===== config.mk =====
export PLATFORM = ihp-sg13g2
export DESIGN_NAME = nbcac_di_decoder_seq_flat
export DESIGN_NICKNAME = d
export VERILOG_FILES = /design/src/rtl/nbcac_di_decoder_seq_if.sv /design/src/rtl/nbcac_di_decoder_seq.sv /design/src/flat_wrapper.sv
export SDC_FILE = /design/constraint.sdc
export NUM_CORES = 1
export LEC_CHECK = 0
export ABC_CLOCK_PERIOD_IN_PS = 4900
export BUFFER_PORTS_ARGS = -buffer_cell sg13g2_buf_2
export CAP_MARGIN = 25
export CORE_MARGIN = 30
export CORE_UTILIZATION = 30
export DETAILED_ROUTE_END_ITERATION = 16
export SYNTH_ARGS = -nofsm -noshare
export SYNTH_HDL_FRONTEND = slang
export SYNTH_SLANG_ARGS = --single-unit

===== constraint.sdc =====
create_clock -name clk -period 4.9 [get_ports clk]
set_input_delay 0.735 -clock clk [delete_from_list [all_inputs] [get_ports clk]]
set_output_delay 0.735 -clock clk [all_outputs]
set_load 0.05 [all_outputs]

===== src/rtl/nbcac_di_decoder_seq_if.sv =====
// rtl/nbcac_di_decoder_seq_if.sv - codeword in / decoded value out handshake bundle
interface nbcac_di_decoder_seq_if #(
  parameter int N  = 17,
  parameter int VW = 12
) ();
  logic          in_valid;
  logic          in_ready;
  logic [N:1]    d;
  logic          out_valid;
  logic          out_ready;
  logic [VW-1:0] v;
  logic          ovf;
  logic          busy;

  modport master (
    output in_valid, d, out_ready,
    input  in_ready, out_valid, v, ovf, busy
  );

  modport slave (
    input  in_valid, d, out_ready,
    output in_ready, out_valid, v, ovf, busy
  );
endinterface


===== src/rtl/nbcac_di_decoder_seq.sv =====
// rtl/nbcac_di_decoder_seq.sv - bit-serial NBCAC codeword decoder
// Doubled-Fibonacci weights are generated on the fly, BPC codeword bits per RUN cycle.
module nbcac_di_decoder_seq #(
  parameter int N   = 17,
  parameter int VW  = 12,
  parameter int BPC = 1
) (
  input  logic                  clk,
  input  logic                  rst,
  nbcac_di_decoder_seq_if.slave bus
);

  localparam int STEPS = (N - 1) / BPC;
  localparam int CW    = (STEPS > 1) ? $clog2(STEPS) : 1;
  localparam logic [CW-1:0] LAST = CW'(STEPS - 1);
  localparam logic [VW+1:0] SAT  = {2'b01, {VW{1'b0}}};

  generate
    if (N < 3 || !(BPC == 1 || BPC == 2 || BPC == 4 || BPC == 8) || ((N - 1) % BPC) != 0) begin : g_bad_param
      $error("nbcac_di_decoder_seq: illegal N/BPC combination");
    end
  endgenerate

  typedef enum logic [1:0] {IDLE, RUN, DONE} state_t;

  state_t        state, state_n;
  logic [N-2:0]  sh, sh_n;
  logic [VW:0]   acc, acc_n;
  logic [VW:0]   cur, cur_n;
  logic [VW:0]   prev, prev_n;
  logic [VW:0]   sum;
  logic [VW+1:0] nxt;
  logic [CW-1:0] cnt;
  logic          ovf_q, ovf_n;

  always_ff @(posedge clk or posedge rst) begin
    if (rst) state <= IDLE;
    else     state <= state_n;
  end

  always_comb begin
    state_n = state;
    case (state)
      IDLE:    if (bus.in_valid)  state_n = RUN;
      RUN:     if (cnt == LAST)   state_n = DONE;
      DONE:    if (bus.out_ready) state_n = IDLE;
      default: state_n = IDLE;
    endcase
  end

  // BPC unrolled steps; a carry out of the low VW bits (including any add
  // of a saturated weight) sets the sticky range flag.
  always_comb begin
    sh_n   = sh;
    acc_n  = acc;
    cur_n  = cur;
    prev_n = prev;
    ovf_n  = ovf_q;
    sum    = '0;
    nxt    = '0;
    for (int i = 0; i < BPC; i++) begin
      if (sh_n[N-2]) begin
        sum   = acc_n + cur_n;
        ovf_n = ovf_n | sum[VW];
        acc_n = {1'b0, sum[VW-1:0]};
      end
      sh_n   = {sh_n[N-3:0], 1'b0};
      nxt    = {1'b0, cur_n} + {1'b0, prev_n};
      prev_n = cur_n;
      cur_n  = (nxt >= SAT) ? SAT[VW:0] : nxt[VW:0];
    end
  end

  always_ff @(posedge clk or posedge rst) begin
    if (rst) begin
      sh    <= '0;
      acc   <= '0;
      cur   <= '0;
      prev  <= '0;
      cnt   <= '0;
      ovf_q <= 1'b0;
    end else begin
      case (state)
        IDLE: if (bus.in_valid) begin
          sh    <= bus.d[N:2];
          acc   <= {{VW{1'b0}}, bus.d[1]};
          cur   <= (VW+1)'(2);
          prev  <= '0;
          cnt   <= '0;
          ovf_q <= 1'b0;
        end
        RUN: begin
          sh    <= sh_n;
          acc   <= acc_n;
          cur   <= cur_n;
          prev  <= prev_n;
          cnt   <= cnt + 1'b1;
          ovf_q <= ovf_n;
        end
        default: ;
      endcase
    end
  end

  assign bus.in_ready  = (state == IDLE) && !rst;
  assign bus.out_valid = (state == DONE);
  assign bus.v         = (state == DONE) ? acc[VW-1:0] : '0;
  assign bus.ovf       = (state == DONE) ? ovf_q : 1'b0;
  assign bus.busy      = (state != IDLE);

endmodule


===== src/flat_wrapper.sv =====
// flat-port wrapper written by rule: the top's interface ports become plain ports
module nbcac_di_decoder_seq_flat 
#(
  parameter int N   = 17,
  parameter int VW  = 12,
  parameter int BPC = 1
)
  (clk, rst, bus_in_valid, bus_d, bus_out_ready, bus_in_ready, bus_out_valid, bus_v, bus_ovf, bus_busy);
  nbcac_di_decoder_seq_if #(.N(N), .VW(VW)) bus_i ();
  input  logic clk;
  input  logic rst;
  input wire logic [$bits(bus_i.in_valid)-1:0] bus_in_valid;
  input wire logic [$bits(bus_i.d)-1:0] bus_d;
  input wire logic [$bits(bus_i.out_ready)-1:0] bus_out_ready;
  output wire logic [$bits(bus_i.in_ready)-1:0] bus_in_ready;
  output wire logic [$bits(bus_i.out_valid)-1:0] bus_out_valid;
  output wire logic [$bits(bus_i.v)-1:0] bus_v;
  output wire logic [$bits(bus_i.ovf)-1:0] bus_ovf;
  output wire logic [$bits(bus_i.busy)-1:0] bus_busy;
  assign bus_i.in_valid = bus_in_valid;
  assign bus_i.d = bus_d;
  assign bus_i.out_ready = bus_out_ready;
  assign bus_in_ready = bus_i.in_ready;
  assign bus_out_valid = bus_i.out_valid;
  assign bus_v = bus_i.v;
  assign bus_ovf = bus_i.ovf;
  assign bus_busy = bus_i.busy;
  nbcac_di_decoder_seq #(.N(N), .VW(VW), .BPC(BPC)) u_core (.clk(clk), .rst(rst), .bus(bus_i));
endmodule

After elaboration in Yosys (flattened, before gate mapping)
Index checks and enable logic that the tools add are counted.

Word-level logic and storage cells: 48. Output and inout port bits: 16. Flip-flop bits (word level): 62.

Muxes and demuxes: 21. Equality and inequality tests: 7. $lt $le $gt $ge: 1. $add $sub $neg: 3. Bitwise operators: 1. Reductions and logical operators: 8.

Operators by type and width (count): 13-bit case mux with 2 select lines (3); 13-bit two-way mux (5); 16-bit case mux with 2 select lines (1); 16-bit two-way mux (1); 13-bit by 13-bit adder with 14-bit output (1); 14-bit by 13-bit greater-or-equal comparator with 1-bit output, second input constant (1); 13-bit adder (1); 12-bit two-way mux (1); 4-bit case mux with 2 select lines (1); 2-bit two-way mux (3); 2-bit case mux with 3 select lines (1); 3-bit AND reduction (2); 4-bit by 1-bit adder with 4-bit output, second input constant (1); 4-bit == test, second input constant (1); 4-bit two-way mux (1); 2-bit by 1-bit != test with 1-bit output, second input constant (2); 2-bit != test, second input constant (2); 2-bit nonzero test (2); 1-bit two-way mux (3); 2-bit by 1-bit == test with 1-bit output, second input constant (1); 2-bit == test, second input constant (1); 2-bit zero test (1); 1-bit case mux with 2 select lines (1); 2-bit AND reduction (1); other kinds (3) (3).

Logic depth before layout (Yosys ltp)
Depth in word-level cells: 4. Mapped depth: 13. Depth with buffers taken out: 9.

Least setup slack after synthesis
No wires, ideal clock.

Kind: register -> output. Start point: register u_core.state[0]. End point: output port bus_v[0]. Data required time: 4165 ps. Arrival: 1342 ps. Buffers on the path: 1. Path slack: 2823 ps. Stages on the path, launching flop included: 5. Cells stage by stage: dfrbpq_1 -> buf_1 -> nor2_1 -> inv_1 -> nor2_1.

Cells in the longest elaborated chain, start to end: 2.

Ends and longest elaborated chain: start: declaration (RTL line nbcac_di_decoder_seq.sv:26) `state_t state, state_n;`; start signal: assignment (RTL line nbcac_di_decoder_seq.sv:38) `else state <= state_n;`; 2-bit == test; net bus_out_valid (RTL line flat_wrapper.sv:16) `output wire logic [$bits(bus_i.out_valid)-1:0] bus_out_valid;`; 12-bit two-way mux (RTL line nbcac_di_decoder_seq.sv:107) `assign bus.v = (state == DONE) ? acc[VW-1:0] : '0;`; end: declaration (RTL line flat_wrapper.sv:17) `output wire logic [$bits(bus_i.v)-1:0] bus_v;`.

The timed path passes the listed nets, and every way through them passes these cells.

Worst setup path after layout
Start point: register u_core.cur[7]. End point: register u_core.cur[4].

Cells in the longest elaborated chain, start to end: 4.

Ends and longest elaborated chain: start: declaration (RTL line nbcac_di_decoder_seq.sv:29) `logic [VW:0] cur, cur_n;`; start signal: assignment (RTL line nbcac_di_decoder_seq.sv:87) `cur <= (VW+1)'(2);`; start signal: assignment (RTL line nbcac_di_decoder_seq.sv:95) `cur <= cur_n;`; 13-bit by 13-bit adder with 14-bit output (RTL line nbcac_di_decoder_seq.sv:68) `nxt = {1'b0, cur_n} + {1'b0, prev_n};`; 14-bit by 13-bit greater-or-equal comparator with 1-bit output (RTL line nbcac_di_decoder_seq.sv:70) `cur_n = (nxt >= SAT) ? SAT[VW:0] : nxt[VW:0];`; 13-bit two-way mux (RTL line nbcac_di_decoder_seq.sv:70); 13-bit case mux with 2 select lines (RTL line nbcac_di_decoder_seq.sv:83) `case (state)`.

No other way between the ends. A chain may end at the register's enable or synchronous reset.

==> flow_summary.yaml <==
status:
  status: "complete, but fails checks"
  violations: "max-fanout violations"
clocking:
  cts_resized: 0
  cts_made_buffers: 17
  path_clk_slew_ps: 30
  cts-root-buf: "buf_8"
  post-cts-setup-buffers: 0
  ctsLongestPathBuffers: 2
  cts_tree: "built"
  htree_levels: 4
  cts.sinks: 61
  clk_latency_ps: 300
  ctsHoldBuffers: 0
die:
  ios: 37
  dieArea_mm2: 0.0481
  die_w_um: 219
  tapCellCount: 0
  rows: 42
  die_h_um: 219
  start_util: 0.301
  core_area_mm2: 0.0252
detailed_routing:
  drc: 0
  drtPass1Iterations: 4
  vias: 3805
  drt_iter0_drc: 151
  finalWirelength_um: 14700
  wl_per_cell_um: 24.4
  drtAntennaViolNets: 0
  drt-vias-per-instance: 6.33
setup_path:
  critical_path_buf_inv_count: 3
  crit_top_cell: "buf_1"
  worstPathMaxFanout: 8
  required_ps: 5080
  crit_path_top_delay_cell: "o21ai_1"
  arrival_ps: 2370
  crit_chain: "buf_1, and2_1, or4_1, a21oi_1, o21ai_1, nand4_1, nand3_1, o21ai_1, buf_1, buf_1, nand4_1, nand3_1"
  critical_path.top_delay_family: "simple AND/OR/NAND/NOR gates"
  startpoint_type: "flop"
  slowest_delay_ps: 290
  worst_setup_path_end_kind: "flop"
  crit_type: "flop to flop"
power_and_ir_drop:
  ir_drop_mv: 5.51
  total_power_mw: 2.04
  power_leakage_nw: 1090
  powerDensity_mw_per_mm2: 241
place:
  place_congestion: 0.508
  placed_cell_area_mm2: 0.00767
  placed_cells: 581
  numPortBuffers: 36
  dp_hpwl_um: 11200
global_route:
  antenna_found_initial: 0
  grt_max_degree: 17
  track_usage: 0.0419
  grt_pass1_vias: 3908
  grt_pass1_wl_um: 23700
  overflow: 0
timing:
  fin_crit_sh: 0.447
  relSlewSlack: 0.862
  drv_fanout: 1
  rsz0062_at_grt: "no"
  fin_crit_ps: 2190
  hold_viol: 0
  max_freq_mhz: 457
  setup_viol: 0
  tightest_slew_ps: 346
  skew_ps: 14.2
  drv_slew: 0
  tns_ps: 0
cells_and_area:
  fin_util: 0.334
  nets: 621
  syn_to_final_growth_pct: 10.9
  finalInstanceArea_mm2: 0.00843
  num-fill-cells: 1662
  final_common_cell: "o21ai_1"
  diodes: 0
  drive_above_1_share: 0.0965
  final_cell_mix: "o21ai_1 (63), dfrbpq_1 (61), nand2_1 (55)"
  stdcell_count: 601
synthesis:
  yosysTopAreaCellShare: 0.393
  synth.cell_area_mm2: 0.00760
  netlist-cell-type-count: 30
  syn_avg_cell_area_um2: 13.8
  syn_nets: 573
  yosys_warnings: 1
  synth_top_cell_by_area: "dfrbpq_1"
  yosysSeqAreaShare: 0.393
  postSynthCellCount: 552
  synthTopCellsByArea: "dfrbpq_1 (39%), o21ai_1 (7.5%), nand2_1 (5.3%)"
  ys_ff_latch: 61
hold_path:
  hold_path_class: "flop to flop"
run:
  cap_violations: 0
==> stage by stage <==
step	setup slack (ps)	hold slack (ps)
3_5_place_dp	2760	277
3_3_place_gp	2820	273
5_1_grt	2460	301
4_1_cts	2660	285
6_report	2710	280
2_1_floorplan	2820	262
==> sequential cells by signal (all words and copies together) (netlist names) <==
register,flops
u_core.cnt,4
u_core.state,2
u_core.acc,12
u_core.prev,13
u_core.ovf_q,1
u_core.sh,16
u_core.cur,13
==> report_power, final <==
group,internal (mW),switching (mW)
clock,0.489,0.187
combinational,0.155,0.267
sequential,0.858,0.0781
total,1.50,0.533
==> logic make-up (layout without fill, tap and decap cells) <==
logic type	count (synthesis)	in the layout	synth area share
compound gates	156	156	0.205
buf+inv	96	145	0.110
flops	61	61	0.393
mux	4	4	0.00978
xor+xnor	20	20	0.0382
simple gates	215	215	0.245
==> worst paths after layout <==
kind | startpoint | endpoint | slack, ps | cells after the start
max reg2reg | u_core.cur[7]$_DFFE_PP0P_ | u_core.cur[4]$_DFFE_PP0P_ | 2710 | 12
min in group asynchronous | rst | u_core.cnt[0]$_DFFE_PP0P_ | 720 | 2
max in group asynchronous | rst | u_core.acc[6]$_DFFE_PP0P_ | 3440 | 5
min reg2reg | u_core.sh[9]$_DFFE_PP0P_ | u_core.sh[9]$_DFFE_PP0P_ | 280 | 2
max | u_core.cur[7]$_DFFE_PP0P_ | u_core.cur[4]$_DFFE_PP0P_ | 2710 | 12
min | u_core.sh[9]$_DFFE_PP0P_ | u_core.sh[9]$_DFFE_PP0P_ | 280 | 2
==> synthesized netlist by cell type, drive strengths merged <==
master / n
a21o: 8
a21oi: 43
a221oi: 10
a22oi: 32
and2: 40
and3: 7
and4: 1
buf: 51
dfrbpq: 61
inv: 45
mux2: 4
nand2: 55
nand3: 19
nand4: 17
nor2: 47
nor2b: 3
nor3: 11
nor4: 2
o21ai: 63
or2: 9
or4: 4
xnor2: 16
xor2: 4
==> final cells by class <==
type                            instances  area [um^2]  share of cell area
Multi-Input combinational cell        395         3780               0.449
Clock buffer                           17          749              0.0889
Clock inverter                          3         16.3             0.00194
Timing Repair Buffer                   80          646              0.0766
Inverter                               45          249              0.0295
Sequential cell                        61         2990               0.354
==> worst reg2reg max path, stage by stage, from the launching register on <==
cell	delay, ps
dfrbpq_1	200
buf_1	140
and2_1	130
or4_1	250
a21oi_1	120
o21ai_1	100
nand4_1	80
nand3_1	140
o21ai_1	290
buf_1	230
buf_1	200
nand4_1	130
nand3_1	60
==> routing by layer <==
layer / GRT usage / wire length [um] / part of all wire / vias up
Metal4: 0 / 314 / 0.021 / 0
Metal2: 0.0972 / 7580 / 0.52 / 1693
Metal3: 0.0726 / 6780 / 0.46 / 78
Metal1: - / - / - / 2034
Metal5: 0 / 0 / 0 / -
Note: power is estimated with default switching activity, not from simulation.
